<file path="config.mk">
export PLATFORM = asap7
export DESIGN_NAME = delta_event_fifo
export DESIGN_NICKNAME = d
export VERILOG_FILES = /design/src/rtl/delta_event_fifo.sv
export SDC_FILE = /design/constraint.sdc
export NUM_CORES = 1
export LEC_CHECK = 0
export BUFFER_PORTS_ARGS = -buffer_cell BUFx4_ASAP7_75t_R
export CAP_MARGIN = 20
export CORE_UTILIZATION = 55
export CORNER = BC
export DETAILED_ROUTE_END_ITERATION = 10
export PLACE_DENSITY = 0.87
export SYNTH_ARGS = -nofsm -noshare
export SYNTH_HDL_FRONTEND = slang
export SYNTH_SLANG_ARGS = --single-unit
</file>
<file path="constraint.sdc">
# times in ps, capacitances in fF
create_clock -name clk -period 210 [get_ports clk]
set_input_delay 42 -clock clk [delete_from_list [all_inputs] [get_ports clk]]
set_output_delay 42 -clock clk [all_outputs]
set_load 5 [all_outputs]
</file>
<file path="src/rtl/delta_event_fifo.sv">
// delta_event_fifo: timestamps comparator spike events and buffers them in a first-word-fall-through FIFO.
// Optional wrap marker entries are enabled with `define DELTA_EVT_WRAP_MARKER_EN.
module delta_event_fifo #(
  parameter int TS_W  = 8,
  parameter int DEPTH = 8
) (
  input  logic                     clk,
  input  logic                     reset,
  input  logic                     sample_valid,
  input  logic [1:0]               spike,
  input  logic                     clear_ovf,
  input  logic                     out_ready,
  output logic                     out_valid,
  output logic [TS_W+1:0]          out_data,
  output logic [$clog2(DEPTH):0]   level,
  output logic                     overflow
);
  localparam int AW = $clog2(DEPTH);
  localparam int LW = AW + 1;
  logic [TS_W+1:0] mem_q [DEPTH];
  logic [AW-1:0]   wptr_q, wptr_d, rptr_q, rptr_d;
  logic [LW-1:0]   level_q, level_d;
  logic [TS_W-1:0] ts_q, ts_d;
  logic            ovf_q, ovf_d;
  logic            evt_req, pop, room, evt_push, drop, mk_push, push;
  logic [TS_W+1:0] wdata;
`ifdef DELTA_EVT_WRAP_MARKER_EN
  logic            mk_pend_q, mk_pend_d;
`endif
  assign out_valid = level_q != '0;
  assign out_data  = out_valid ? mem_q[rptr_q] : '0;
  assign level     = level_q;
  assign overflow  = ovf_q;
  always_comb begin
    evt_req  = sample_valid & spike[0];
    pop      = out_valid & out_ready;
    // A pop in the same cycle frees a slot, so a full FIFO can still accept.
    room     = (level_q != LW'(DEPTH)) | pop;
    evt_push = evt_req & room;
    drop     = evt_req & !room;
`ifdef DELTA_EVT_WRAP_MARKER_EN
    mk_push   = mk_pend_q & !evt_req & room;
    mk_pend_d = (sample_valid & (ts_q == '1)) | (mk_pend_q & !mk_push);
`else
    mk_push   = 1'b0;
`endif
    push     = evt_push | mk_push;
    wdata    = evt_push ? {spike[1], 1'b1, ts_q} : {2'b10, {TS_W{1'b0}}};
    ts_d     = sample_valid ? ts_q + 1'b1 : ts_q;
    wptr_d   = push ? wptr_q + 1'b1 : wptr_q;
    rptr_d   = pop ? rptr_q + 1'b1 : rptr_q;
    level_d  = level_q + LW'(push) - LW'(pop);
    ovf_d    = drop | (ovf_q & !clear_ovf);
  end
  always_ff @(posedge clk) begin
    if (push) mem_q[wptr_q] <= wdata;
  end
  always_ff @(posedge clk or posedge reset) begin
    if (reset) begin
      wptr_q  <= '0;
      rptr_q  <= '0;
      level_q <= '0;
      ts_q    <= '0;
      ovf_q   <= 1'b0;
`ifdef DELTA_EVT_WRAP_MARKER_EN
      mk_pend_q <= 1'b0;
`endif
    end else begin
      wptr_q  <= wptr_d;
      rptr_q  <= rptr_d;
      level_q <= level_d;
      ts_q    <= ts_d;
      ovf_q   <= ovf_d;
`ifdef DELTA_EVT_WRAP_MARKER_EN
      mk_pend_q <= mk_pend_d;
`endif
    end
  end
endmodule

</file>
**Word-level counts from Yosys, hierarchy flattened**

Memory sizes are Yosys's and may differ from the RTL's.
Index checks and enable logic that the tools add are counted.

- Register bits: 19
- Latch bits: 0
- RAM bits: 80
- ROM bits: 0
- Input port bits: 7
- Output and inout port bits: 16
- Word-level logic and storage cells: 26
- Memories: 1

Memories:

| name | depth | width | read ports | clocked after memory_dff | write ports | RTL line | RTL |
|---|---|---|---|---|---|---|---|
| mem_q | 8 | 10 | 1 | 0 | 1 | 20 | `logic [TS_W+1:0] mem_q [DEPTH];` |

- Add/sub/neg operators: 5
- $mul: 0
- Div/mod/pow operators: 0
- Order comparisons: 0
- Eq/ne operators: 1
- Shift-type cells: 0
- Mux-type cells: 4
- Bitwise gates (word level): 7
- Reduce and logical (&&, ||, !) cells: 3

Operators with widths:

| operator | number |
|---|---|
| two-way mux 10 bit | 2 |
| adder 8 x 1 -> 8 bit (second input constant) | 1 |
| adder 3 x 1 -> 3 bit (second input constant) | 2 |
| bitwise AND 1 bit | 5 |
| adder 4 x 1 -> 4 bit | 1 |
| != test 4 bit (second input constant) | 1 |
| nonzero test 4 bit | 1 |
| subtractor 4 x 1 -> 4 bit | 1 |
| zero test 1 bit | 2 |
| two-way mux 1 bit | 2 |
| OR 1 bit | 2 |

**Longest topological paths before layout**

Gate-level depths: netlist (run 1).

- Word-level depth: 6
- Gate-level depth with buffers: 8
- Depth with buffers taken out: 7

**Worst setup path after synthesis (run 1)**

OpenSTA, ideal clock, no wires.

- Path kind: reg2out
- From: register rptr_q[0]
- To: output port out_data[4]
- Arrival: 171.8 ps
- Required time: 168.0 ps
- Setup slack: -3.8 ps
- Stages on the path, launching flop included: 8
- Buffers on the path: 3
- Cell sequence: DFFASRHQNx1 -> BUFx3 -> INVx1 -> BUFx3 -> BUFx3 -> NAND2x1 -> AO33x2 -> OA21x2

- Longest elaborated chain between the ends: 2

Ends and longest elaborated chain:

| element | RTL line | RTL |
|---|---|---|
| start: declaration | 21 | `logic [AW-1:0] wptr_q, wptr_d, rptr_q, rptr_d;` |
| start signal: assignment | 70 | `rptr_q <= rptr_d;` |
| memory read (8 x 10 bit) | n/a |  |
| two-way mux 10 bit | 31 | `assign out_data = out_valid ? mem_q[rptr_q] : '0;` |
| end: declaration | 14 | `output logic [TS_W+1:0] out_data,` |

No other way between the ends.

**Worst setup path after layout (run 1)**

- From: register rptr_q[0]
- To: output port out_data[9]

Same word-level chain as after synthesis.

==> summary.txt, run 1 <==
Timing
  – Tightest Pin Transition: 120 ps
  – RSZ-0062 raised after global routing: true
  – Fin Setup TNS: -497 ps
  – Final min period: 259 ps
  – Final worst setup slack: -49.1 ps
  – Hold slack: 10.4 ps
  – Slew Limit Fails: 0
  – Fmax achieved: 3860 MHz
  – Final hold viol count: 0
  – Clock skew: 3.69 ps
  – Post-route clock period utilization: 123%
  – Rel. slew slack: 62.6%
  – Final Setup Violations: 12

Global routing
  – GR Overflow Total: 0
  – GRT Util Overall: 9.85%
  – First-pass GRT wire length: 2240 um
  – Pin count of the biggest net entering global routing: 29
  – Via count of the first global-routing pass: 4563

Floorplan
  – Initial core utilization: 56.1%
  – # IOs: 23
  – Die height: 13.3 um
  – Core footprint: 124 um^2
  – Rows: 41
  – Die area: 176 um^2
  – Die W: 13.3 um

Yosys
  – Warning count from the yosys run: 1
  – Avg Synthesized Cell Area: 0.138 um^2
  – Seq/Total Area, Yosys: 43.8%
  – Mapped Cells: 504
  – Post-synthesis cell area: 69.7 um^2
  – Synthesized flop and latch total: 99
  – Top_reg_cell synth: DFFHQNx1
  – Async S/R FF share, synth: 19.2%
  – Yosys cell types: 32

Layout
  – Fillers: 595
  – Layout Area Growth over Synthesis: 17.3%
  – Multi-input logic area: 34.9 um^2
  – ANT cells: 0
  – Storage cell area: 30.5 um^2
  – Finished Cell Area: 81.8 um^2
  – Fraction of layout cells with a size suffix above 1: 33.8%
  – Final net count: 586

Power and ir drop
  – PD cells: 54600 nW/um^2
  – Pwr Total: 4.47 mW
  – Leak Pwr: 51.8 nW
  – Maximum VDD drop: 29500 uV

Worst hold path
  – Hold Path Class: in2reg

Critical path
  – Critical path class: reg2out
  – CP Launch Type: register
  – CP arrival: 217 ps
  – Worst Path Required: 168 ps
  – Crit-path max FO: 6
  – Setup crit end kind: output pin

Placed design
  – DP Wirelength: 964 um
  – Routability Congestion: 0.546
  – Port Buf Inserts: 22
  – Placed instance area: 76.0 um^2

CTS
  – Worst-path clk slew: 22 ps
  – CTS tree: built
  – CTS H-tree depth: 3
  – TritonCTS Buffers: 9
  – CTS Sinks: 99
  – Max clock buf depth: 2
  – Worst-skew pair later-pin latency: 50 ps
  – Clock root buffer: BUFx4

Run
  – Maxcap violations: 0

Routing
  – First-pass DRT Iterations: 3
  – Initial detailed-routing violation count: 139
  – Vias per cell: 7.27
  – WL/cell: 2.08 um
  – Vias: 4837
  – DRC Markers: 0
  – Number of routed nets with antenna violations: 0
  – Routed Wire Length: 1380 um

Run status
  – Status: finished with violations
  – Failing checks: setup timing
-- where the power goes --
group          total, mW  switching [mW]  internal (mW)  leakage, nW
combinational       2.42            1.17           1.25         36.7
sequential          1.60           0.305           1.30         13.6
clock              0.450           0.243          0.207         1.53
total               4.47            1.71           2.76         51.8
-- metal layers --
layer / up-vias / routed length (um) / track usage, %
M1: 1842 / - / -
M2: 2665 / 501 / 22.7
M3: 309 / 714 / 20.6
M4: 21 / 143 / 2.14
M5: 0 / 23 / 2.61
M6: 0 / 0 / 0
M7: - / 0 / 0
-- through the flow --
stage               util, %  setup slack (ps)  instances
floorplan                 -              1.99        522
global placement       61.1            -0.240        629
detailed placement     61.1             -2.48        629
CTS                    65.2             -47.3        663
global route           65.8             -55.7        665
finish                 65.8             -49.1        665
-- cell usage in the layout, fill, tap and decap left out, drive strengths merged, types with 2 or more instances in the layout --
| master | count |
|---|---|
| AND4 | 2 |
| AND2 | 15 |
| AOI21 | 59 |
| AO21 | 22 |
| OA21 | 22 |
| AO33 | 14 |
| OR2 | 3 |
| OR3 | 6 |
| INV | 31 |
| OAI21 | 7 |
| XOR2 | 6 |
| NOR2 | 4 |
| OA211 | 8 |
| DFFHQN | 80 |
| NAND2 | 84 |
| XNOR2 | 7 |
| BUF | 101 |
| AND3 | 67 |
| DFFASRHQN | 19 |
| OR4 | 2 |
| TIEHI | 19 |
-- cell usage after synthesis (9+ instances only) --
cell | count | area (um^2)
AND2x2 | 15 | 1.31
AND3x1 | 67 | 5.86
AO21x1 | 20 | 1.75
AO33x2 | 14 | 2.04
AOI21x1 | 59 | 6.88
BUFx2 | 29 | 2.11
BUFx3 | 9 | 0.787
DFFASRHQNx1 | 19 | 7.20
DFFHQNx1 | 80 | 23.3
INVx1 | 29 | 1.27
NAND2x1 | 79 | 6.91
OA21x2 | 22 | 2.25
-- critical path, stage by stage, from the launching register on --
cell	delay, ps
DFFASRHQNx1	48
BUFx6f	18
BUFx6f	15
NAND2x1	6
OA211x2	27
AO21x1	17
OA21x2	19
BUFx6f	14
-- layout make-up --
cell class,instances,share of cell area [%]
sequential,99,37.3
clock inverter,2,0.214
multi-input combinational,333,42.6
clock buffer,14,2.12
timing repair buffer,87,12.1
tie,19,1.02
inverter,29,1.66
tap,82,2.92
-- what timing repair did --
item / CTS / global route
setup endpoints to repair: 12 / 21
endpoints found under the hold margin: 1 / 0
hold buffers: 1 / 0
pin swaps: 24 / 12
setup buffers: 9 / 1
gates cloned: 8 / 1
gates resized for setup: 61 / 14
-- sequential cells by signal, summed over array words and instances (netlist names) --
name	cells
overflow	1
ts_q	8
level	4
mem_q	80
rptr_q	3
wptr_q	3
-- worst paths after layout --
path	startpoint	end	slack [ps]	cells after the start
max	rptr_q[0]$_DFFE_PP0P_	out_data[9]	-49	7
min	clear_ovf	overflow$_DFF_PP0_	10	3
max reg2reg	level[1]$_DFF_PP0_	level[2]$_DFF_PP0_	-7	9
min reg2reg	mem_q[4][8]$_DFFE_PP_	mem_q[4][8]$_DFFE_PP_	35	1
max in group asynchronous	reset	ts_q[6]$_DFFE_PP0P_	166	2
min in group asynchronous	reset	level[3]$_DFF_PP0_	24	2
-- logic make-up (layout without fill, tap and decap cells) --
family / Yosys count / in the layout / synth area share [%]
xor gates and xnor gates: 13 / 13 / 2.99
other: 1 / 19 / 0.0627
DFF: 99 / 99 / 43.8
AOI/OAI and AO/OA: 133 / 133 / 21.5
and+or+nand+nor: 186 / 186 / 24.3
buffers and inverters: 71 / 132 / 6.98
adders and majority gates: 1 / 1 / 0.293
(Power assumes the default switching activity.)
==> inputs of run 2 (changes only) <==
--- a/config.mk
+++ b/config.mk
@@ -7,10 +7,11 @@
 export LEC_CHECK = 0
 export BUFFER_PORTS_ARGS = -buffer_cell BUFx4_ASAP7_75t_R
 export CAP_MARGIN = 20
-export CORE_UTILIZATION = 55
+export CORE_UTILIZATION = 60
 export CORNER = BC
+export CTS_BUF_LIST = BUFx8_ASAP7_75t_R
 export DETAILED_ROUTE_END_ITERATION = 10
-export PLACE_DENSITY = 0.87
+export PLACE_DENSITY = 0.9
 export SYNTH_ARGS = -nofsm -noshare
 export SYNTH_HDL_FRONTEND = slang
 export SYNTH_SLANG_ARGS = --single-unit
==> constraint.sdc (replaced) <==
# times in ps, capacitances in fF
create_clock -name clk -period 305 [get_ports clk]
set_input_delay 61 -clock clk [delete_from_list [all_inputs] [get_ports clk]]
set_output_delay 61 -clock clk [all_outputs]
set_load 5 [all_outputs]
==> run 2 against run 1 <==
Compared with the run above: critical path type unchanged; cell count decreased by 9.2%; the run now ends clean; clock power fell by 24%; total power shrank 38%; non-clock buffer count decreased by 57; via count shrank 8.4%; critical path depth down 1; worst hold slack better by 18 ps; largest power group unchanged.
==> summary.txt, run 2 (same netlist as run 1, synthesis figures left out) <==
Layout
  – Layout Utilization: 65.8% (about the same)
  – Cell Count, Final, Fillers Out: 604 (-9.2%)
  – Layout Area Growth over Synthesis: 6.80%
  – Max FFs per register: 80 (unchanged)
  – Largest Register: mem_q
  – Final net count: 529 (-9.7%)
  – Fraction of layout cells with a size suffix above 1: 24.3% (-9.5 points)
  – ANT cells: 0 (unchanged)
  – Most common cell after layout, fill and taps aside: DFFHQNx1
  – Most frequent cells in the layout: DFFHQNx1 (80), NAND2x1 (79), AND3x1 (67)

Critical path
  – Reg2Reg Depth: 7 (-2)
  – CP top delay family: compound AO/OA/AOI/OAI gates
  – Stages on the worst setup path: 6 (-1)
  – Crit path cell chain: BUFx6f > NAND2x1 > OA211x2 > AO21x1 > OA21x2 > BUFx4
  – CP arrival: 232 ps (+15 ps)
  – Worst Path Required: 244 ps (+76 ps)
  – CP Launch Type: register
  – Crit-path max FO: 53 (+47)
  – CP max stage delay: 46 ps (-2 ps)
  – Worst Path Buf+Inv: 2 (-1)
  – CP max stage cell: DFFASRHQNx1
  – Setup crit end kind: output pin
  – Critical path class: reg2out

Timing
  – Post-route clock period utilization: 96.0%
  – Fmax achieved: 3410 MHz
  – Final min period: 293 ps
  – Tightest Pin Transition: 116 ps (-4.02 ps)
  – Fin Setup TNS: 0 ps (+497 ps)
  – Clock skew: 2.81 ps (-0.874 ps)
  – Final Setup Violations: 0 (-12)
  – Final hold viol count: 0 (unchanged)
  – Slew Limit Fails: 0 (unchanged)
  – RSZ-0062 raised after global routing: false
  – Rel. slew slack: 63.9% (+1.3 points)

Floorplan
  – Rows: 39 (-4.9%)
  – Die area: 163 um^2 (-7.1%)
  – Initial core utilization: 61.6% (+5.5 points)
  – Die W: 12.8 um (-3.6%)
  – # IOs: 23 (unchanged)
  – Core footprint: 113 um^2 (-9.0%)
  – Die height: 12.8 um (-3.6%)

CTS
  – Worst-skew pair later-pin latency: 43 ps (-7 ps)
  – CTS Sinks: 99 (unchanged)
  – Post-CTS setup buffers: 0 (-9)
  – Post-CTS Hold Buffers: 0 (-1)
  – Clock root buffer: BUFx8
  – CTS tree: built
  – Worst-path clk slew: 15 ps (-7 ps)
  – CTS H-tree depth: 3 (unchanged)
  – Max clock buf depth: 2 (unchanged)
  – TritonCTS Buffers: 9 (unchanged)
  – Post_cts resized: 0 (-100%)

Routing
  – Initial detailed-routing violation count: 152 (+9.4%)
  – DRC Markers: 0 (unchanged)
  – WL/cell: 2.03 um (-2.5%)
  – First-pass DRT Iterations: 4 (+1)
  – Routed Wire Length: 1230 um (-11%)
  – Number of routed nets with antenna violations: 0 (unchanged)
  – Routed wl M4: 131 um (-8.4%)
  – Vias per cell: 7.34 (+0.86%)
  – WL M2: 434 um (-13%)
  – Vias: 4431 (-8.4%)
  – DR WL M3: 636 um (-11%)

Worst hold path
  – Hold Path Class: in2reg
  – Worst hold path cell count: 2 (-1)

Global routing
  – GR Overflow Total: 0 (unchanged)
  – First-pass GRT wire length: 2030 um (-9.5%)
  – GRT Util Overall: 9.73% (-0.12 points)
  – Pin count of the biggest net entering global routing: 54 (+86%)
  – Via count of the first global-routing pass: 4176 (-8.5%)

Power and ir drop
  – Portion of total power attributed to sequential cells: 42.2% (+6.4 points)
  – PD cells: 37100 nW/um^2 (-32%)
  – Net switching fraction of the power: 39.2% (+0.82 points)
  – Leak Pwr: 44.0 nW (-15%)
  – Int Pwr: 1.68 mW (-39%)
  – Maximum VDD drop: 17500 uV (-41%)
  – Combinational power share: 45.4% (-8.7 points)
  – Clock share of power: 12.4% (+2.3 points)
  – Psw: 1.08 mW (-37%)

Placed design
  – DP Wirelength: 843 um (-13%)
  – Placed cells: 588 (-6.5%)
  – Port Buf Inserts: 22 (unchanged)
  – Routability Congestion: 0.554 (+1.5%)

Run
  – Maxcap violations: 0 (unchanged)

Run status
  – Status: finished, final reports clean
-- run 2: cell count changes in the layout (fill, tap and decap cells not counted), moves of 4 or more --
cell / delta
INVx1: +4
BUFx6f: -33
BUFx8: +11
BUFx4: +4
NAND2x1: +6
BUFx3: -32
BUFx2: -4
NAND2x2: -6
BUFx4f: -4
-- run 2: per-layer routing --
metal	part of all wire, %	up-vias	track usage [%]
M7	0	-	0
M6	0	0	0
M5	1.8	0	2.23
M4	11	22	3.38
M3	52	270	20.6
M2	35	2411	21.1
M1	-	1728	-
-- run 2: final cells by class --
cell class / instances / area, um^2
tap: 78 / 2.27
multi-input combinational: 333 / 34.3
sequential: 99 / 30.5
fill: 555 / 38.7
timing repair buffer: 30 / 3.00
clock buffer: 11 / 1.92
clock inverter: 5 / 0.350
inverter: 29 / 1.27
tie: 19 / 0.831
-- run 2: power by group through the flow --
stage / Sequential [mW] / Clock (mW) / Combinational [mW]
after global placement: 1.18 / 0 / 1.24
after global routing: 1.18 / 0.358 / 1.30
after floorplan: 1.06 / 0 / 1.18
after CTS: 1.17 / 0.343 / 1.26
after detailed placement: 1.18 / 0 / 1.25
final: 1.16 / 0.343 / 1.25
-- run 2: through the flow --
step                      cell area (um^2)  worst slack, ps  hold slack, ps  power (mW)
after floorplan                       70.5             72.2            33.5        2.24
after global placement                72.2             56.5            34.4        2.41
after detailed placement              72.2             52.3            34.5        2.44
after CTS                             74.5             13.1            26.6        2.76
after global routing                  74.5             5.49            25.8        2.84
final                                 74.5             12.2            28.3        2.76
-- run 2: final timing paths --
check / to / from / slack, ps
max: out_data[9] / rptr_q[0]$_DFFE_PP0P_ / 12
min: overflow$_DFF_PP0_ / clear_ovf / 28
max reg2reg: level[2]$_DFF_PP0_ / level[0]$_DFF_PP0_ / 49
min reg2reg: mem_q[4][8]$_DFFE_PP_ / mem_q[4][8]$_DFFE_PP_ / 35
max in group asynchronous: rptr_q[2]$_DFFE_PP0P_ / reset / 235
min in group asynchronous: ts_q[2]$_DFFE_PP0P_ / reset / 50
-- run 2: worst reg2reg max path: stages (launching register included) --
cell and delay [ps]:
DFFASRHQNx1 63, AND4x1 25, INVx1 34, AO221x1 41, NAND2x1 11, FAx1 19
XNOR2x2 29, XNOR2x2 21
==> inputs of run 3 (changes only) <==
--- a/config.mk
+++ b/config.mk
@@ -5,7 +5,7 @@
 export SDC_FILE = /design/constraint.sdc
 export NUM_CORES = 1
 export LEC_CHECK = 0
-export BUFFER_PORTS_ARGS = -buffer_cell BUFx4_ASAP7_75t_R
+export BUFFER_PORTS_ARGS = -buffer_cell BUFx2_ASAP7_75t_R
 export CAP_MARGIN = 20
 export CORE_UTILIZATION = 60
 export CORNER = BC
==> run 3 against run 2 <==
Compared with the run above: flip-flop and latch count stayed put; via count is 0.99% higher; global-route usage is 0.055 points lower.
==> summary.txt, run 3 (same netlist as run 1, synthesis figures left out) <==
CTS
  – Post-CTS Hold Buffers: 0 (unchanged)
  – TritonCTS Buffers: 9 (unchanged)
  – CTS H-tree depth: 3 (unchanged)
  – Max clock buf depth: 2 (unchanged)
  – Post-CTS setup buffers: 0 (unchanged)
  – CTS tree: built
  – Clock root buffer: BUFx8
  – Worst-path clk slew: 15 ps (about the same)
  – Worst-skew pair later-pin latency: 43 ps (about the same)
  – Post_cts resized: 0 (unchanged)
  – CTS Sinks: 99 (unchanged)

Layout
  – Finished Cell Area: 73.6 um^2 (-1.2%)
  – Largest Register: mem_q
  – Storage cell area: 30.5 um^2 (unchanged)
  – Fillers: 534 (-3.8%)
  – Multi-input logic area: 34.3 um^2 (unchanged)
  – Final net count: 529 (unchanged)
  – Most common cell after layout, fill and taps aside: DFFHQNx1
  – Layout Area Growth over Synthesis: 5.50%
  – Fraction of layout cells with a size suffix above 1: 24.4% (+0.046 points)
  – ANT cells: 0 (unchanged)
  – Max FFs per register: 80 (unchanged)
  – Most frequent cells in the layout: DFFHQNx1 (80), NAND2x1 (79), AND3x1 (67)

Critical path
  – Worst Path Required: 244 ps (about the same)
  – Setup crit end kind: output pin
  – CP arrival: 230 ps (about the same)
  – Crit-path max FO: 53 (unchanged)
  – Critical path class: reg2out
  – R2r setup slk: 49 ps (about the same)
  – CP Launch Type: register

Run
  – Maxcap violations: 0 (unchanged)

Power and ir drop
  – Leak Pwr: 43.0 nW (-2.3%)
  – Maximum VDD drop: 16400 uV (-6.3%)
  – PD cells: 36500 nW/um^2 (-1.5%)

Global routing
  – GRT Util Overall: 9.67% (-0.055 points)
  – Pin count of the biggest net entering global routing: 54 (unchanged)
  – GR Overflow Total: 0 (unchanged)
  – First-pass GRT wire length: 2040 um (+0.84%)
  – Via count of the first global-routing pass: 4212 (+0.86%)

Timing
  – Final min period: 291 ps (-1.47 ps)
  – Final Setup Violations: 0 (unchanged)
  – RSZ-0062 raised after global routing: false
  – Final hold viol count: 0 (unchanged)
  – Tightest Pin Transition: 120 ps (+4.40 ps)
  – Post-route clock period utilization: 95.5% (-0.48 points)
  – Slew Limit Fails: 0 (unchanged)
  – Rel. slew slack: 62.5% (-1.4 points)
  – Fin Setup TNS: 0 ps (unchanged)
  – Clock skew: 3.60 ps (+0.786 ps)
  – Fmax achieved: 3430 MHz (+0.51%)

Routing
  – WL/cell: 2.06 um (+1.4%)
  – Number of routed nets with antenna violations: 0 (unchanged)
  – Routed Wire Length: 1240 um (+1.2%)
  – First-pass DRT Iterations: 3 (-1)
  – Vias per cell: 7.42 (+1.2%)
  – Initial detailed-routing violation count: 90 (-41%)
  – Vias: 4475 (+0.99%)
  – DRC Markers: 0 (unchanged)

Placed design
  – Placed instance area: 71.5 um^2 (-0.89%)
  – DP Wirelength: 851 um (+0.92%)
  – Port Buf Inserts: 22 (unchanged)
  – Routability Congestion: 0.550 (-0.72%)

Floorplan
  – # IOs: 23 (unchanged)
  – Die W: 12.8 um (unchanged)
  – Initial core utilization: 61.6% (unchanged)
  – Die area: 163 um^2 (unchanged)
  – Rows: 39 (unchanged)
  – Die height: 12.8 um (unchanged)
  – Core footprint: 113 um^2 (unchanged)

Worst hold path
  – Hold Path Class: in2reg

Run status
  – Status: finished, final reports clean
run 3: cell count changes in the layout (fill, tap and decap cells not counted), sizes merged:
cell and change:
BUF -2, INV +1
run 3: power breakdown:
group | internal (mW) | switching (mW) | total (mW)
combinational | 0.563 | 0.640 | 1.20
sequential | 0.897 | 0.270 | 1.17
clock | 0.143 | 0.174 | 0.318
run 3: path summary, 6_finish.rpt:
kind,start,end,cells after the start
setup reg to reg,level[2]$_DFF_PP0_,level[2]$_DFF_PP0_,7
setup / recovery,rptr_q[0]$_DFFE_PP0P_,out_data[0],6
hold / removal,clear_ovf,overflow$_DFF_PP0_,2
hold reg to reg,mem_q[6][8]$_DFFE_PP_,mem_q[6][8]$_DFFE_PP_,1
min in group asynchronous,reset,ts_q[1]$_DFFE_PP0P_,2
max in group asynchronous,reset,level[3]$_DFF_PP0_,2
run 3: layout make-up:
class	count	share of cell area, %
Clock buffer	9	2.14
Clock inverter	6	0.595
Inverter	29	1.72
Multi-Input combinational cell	333	46.6
Sequential cell	99	41.5
Tap cell	78	3.09
Tie cell	19	1.13
Timing Repair Buffer	30	3.21
run 3: through the flow:
step	total power, mW	utilization (%)	instances	hold WS (ps)	setup WS (ps)
after floorplan	2.24	-	522	33.5	72.2
after global placement	2.36	63.2	588	34.4	57.2
after detailed placement	2.39	63.2	588	34.4	52.2
after CTS	2.69	65.0	603	22.0	15.0
after global routing	2.77	65.0	603	21.0	8.19
final	2.69	65.0	603	22.2	13.6
run 3: worst max-delay path: stages, from the launching register on:
cell and delay, ps:
DFFASRHQNx1 46, BUFx6f 34, NAND2x1 9, OA211x2 29, AO21x1 16, OA21x2 17, BUFx2 19
run 3: routing by layer:
layer	GRT usage [%]	up-vias	wire, um
M7	0	-	0
M6	0	0	0
M5	1.91	0	18
M4	3.16	26	129
M3	20.3	263	656
M2	21.8	2459	436
M1	-	1727	-
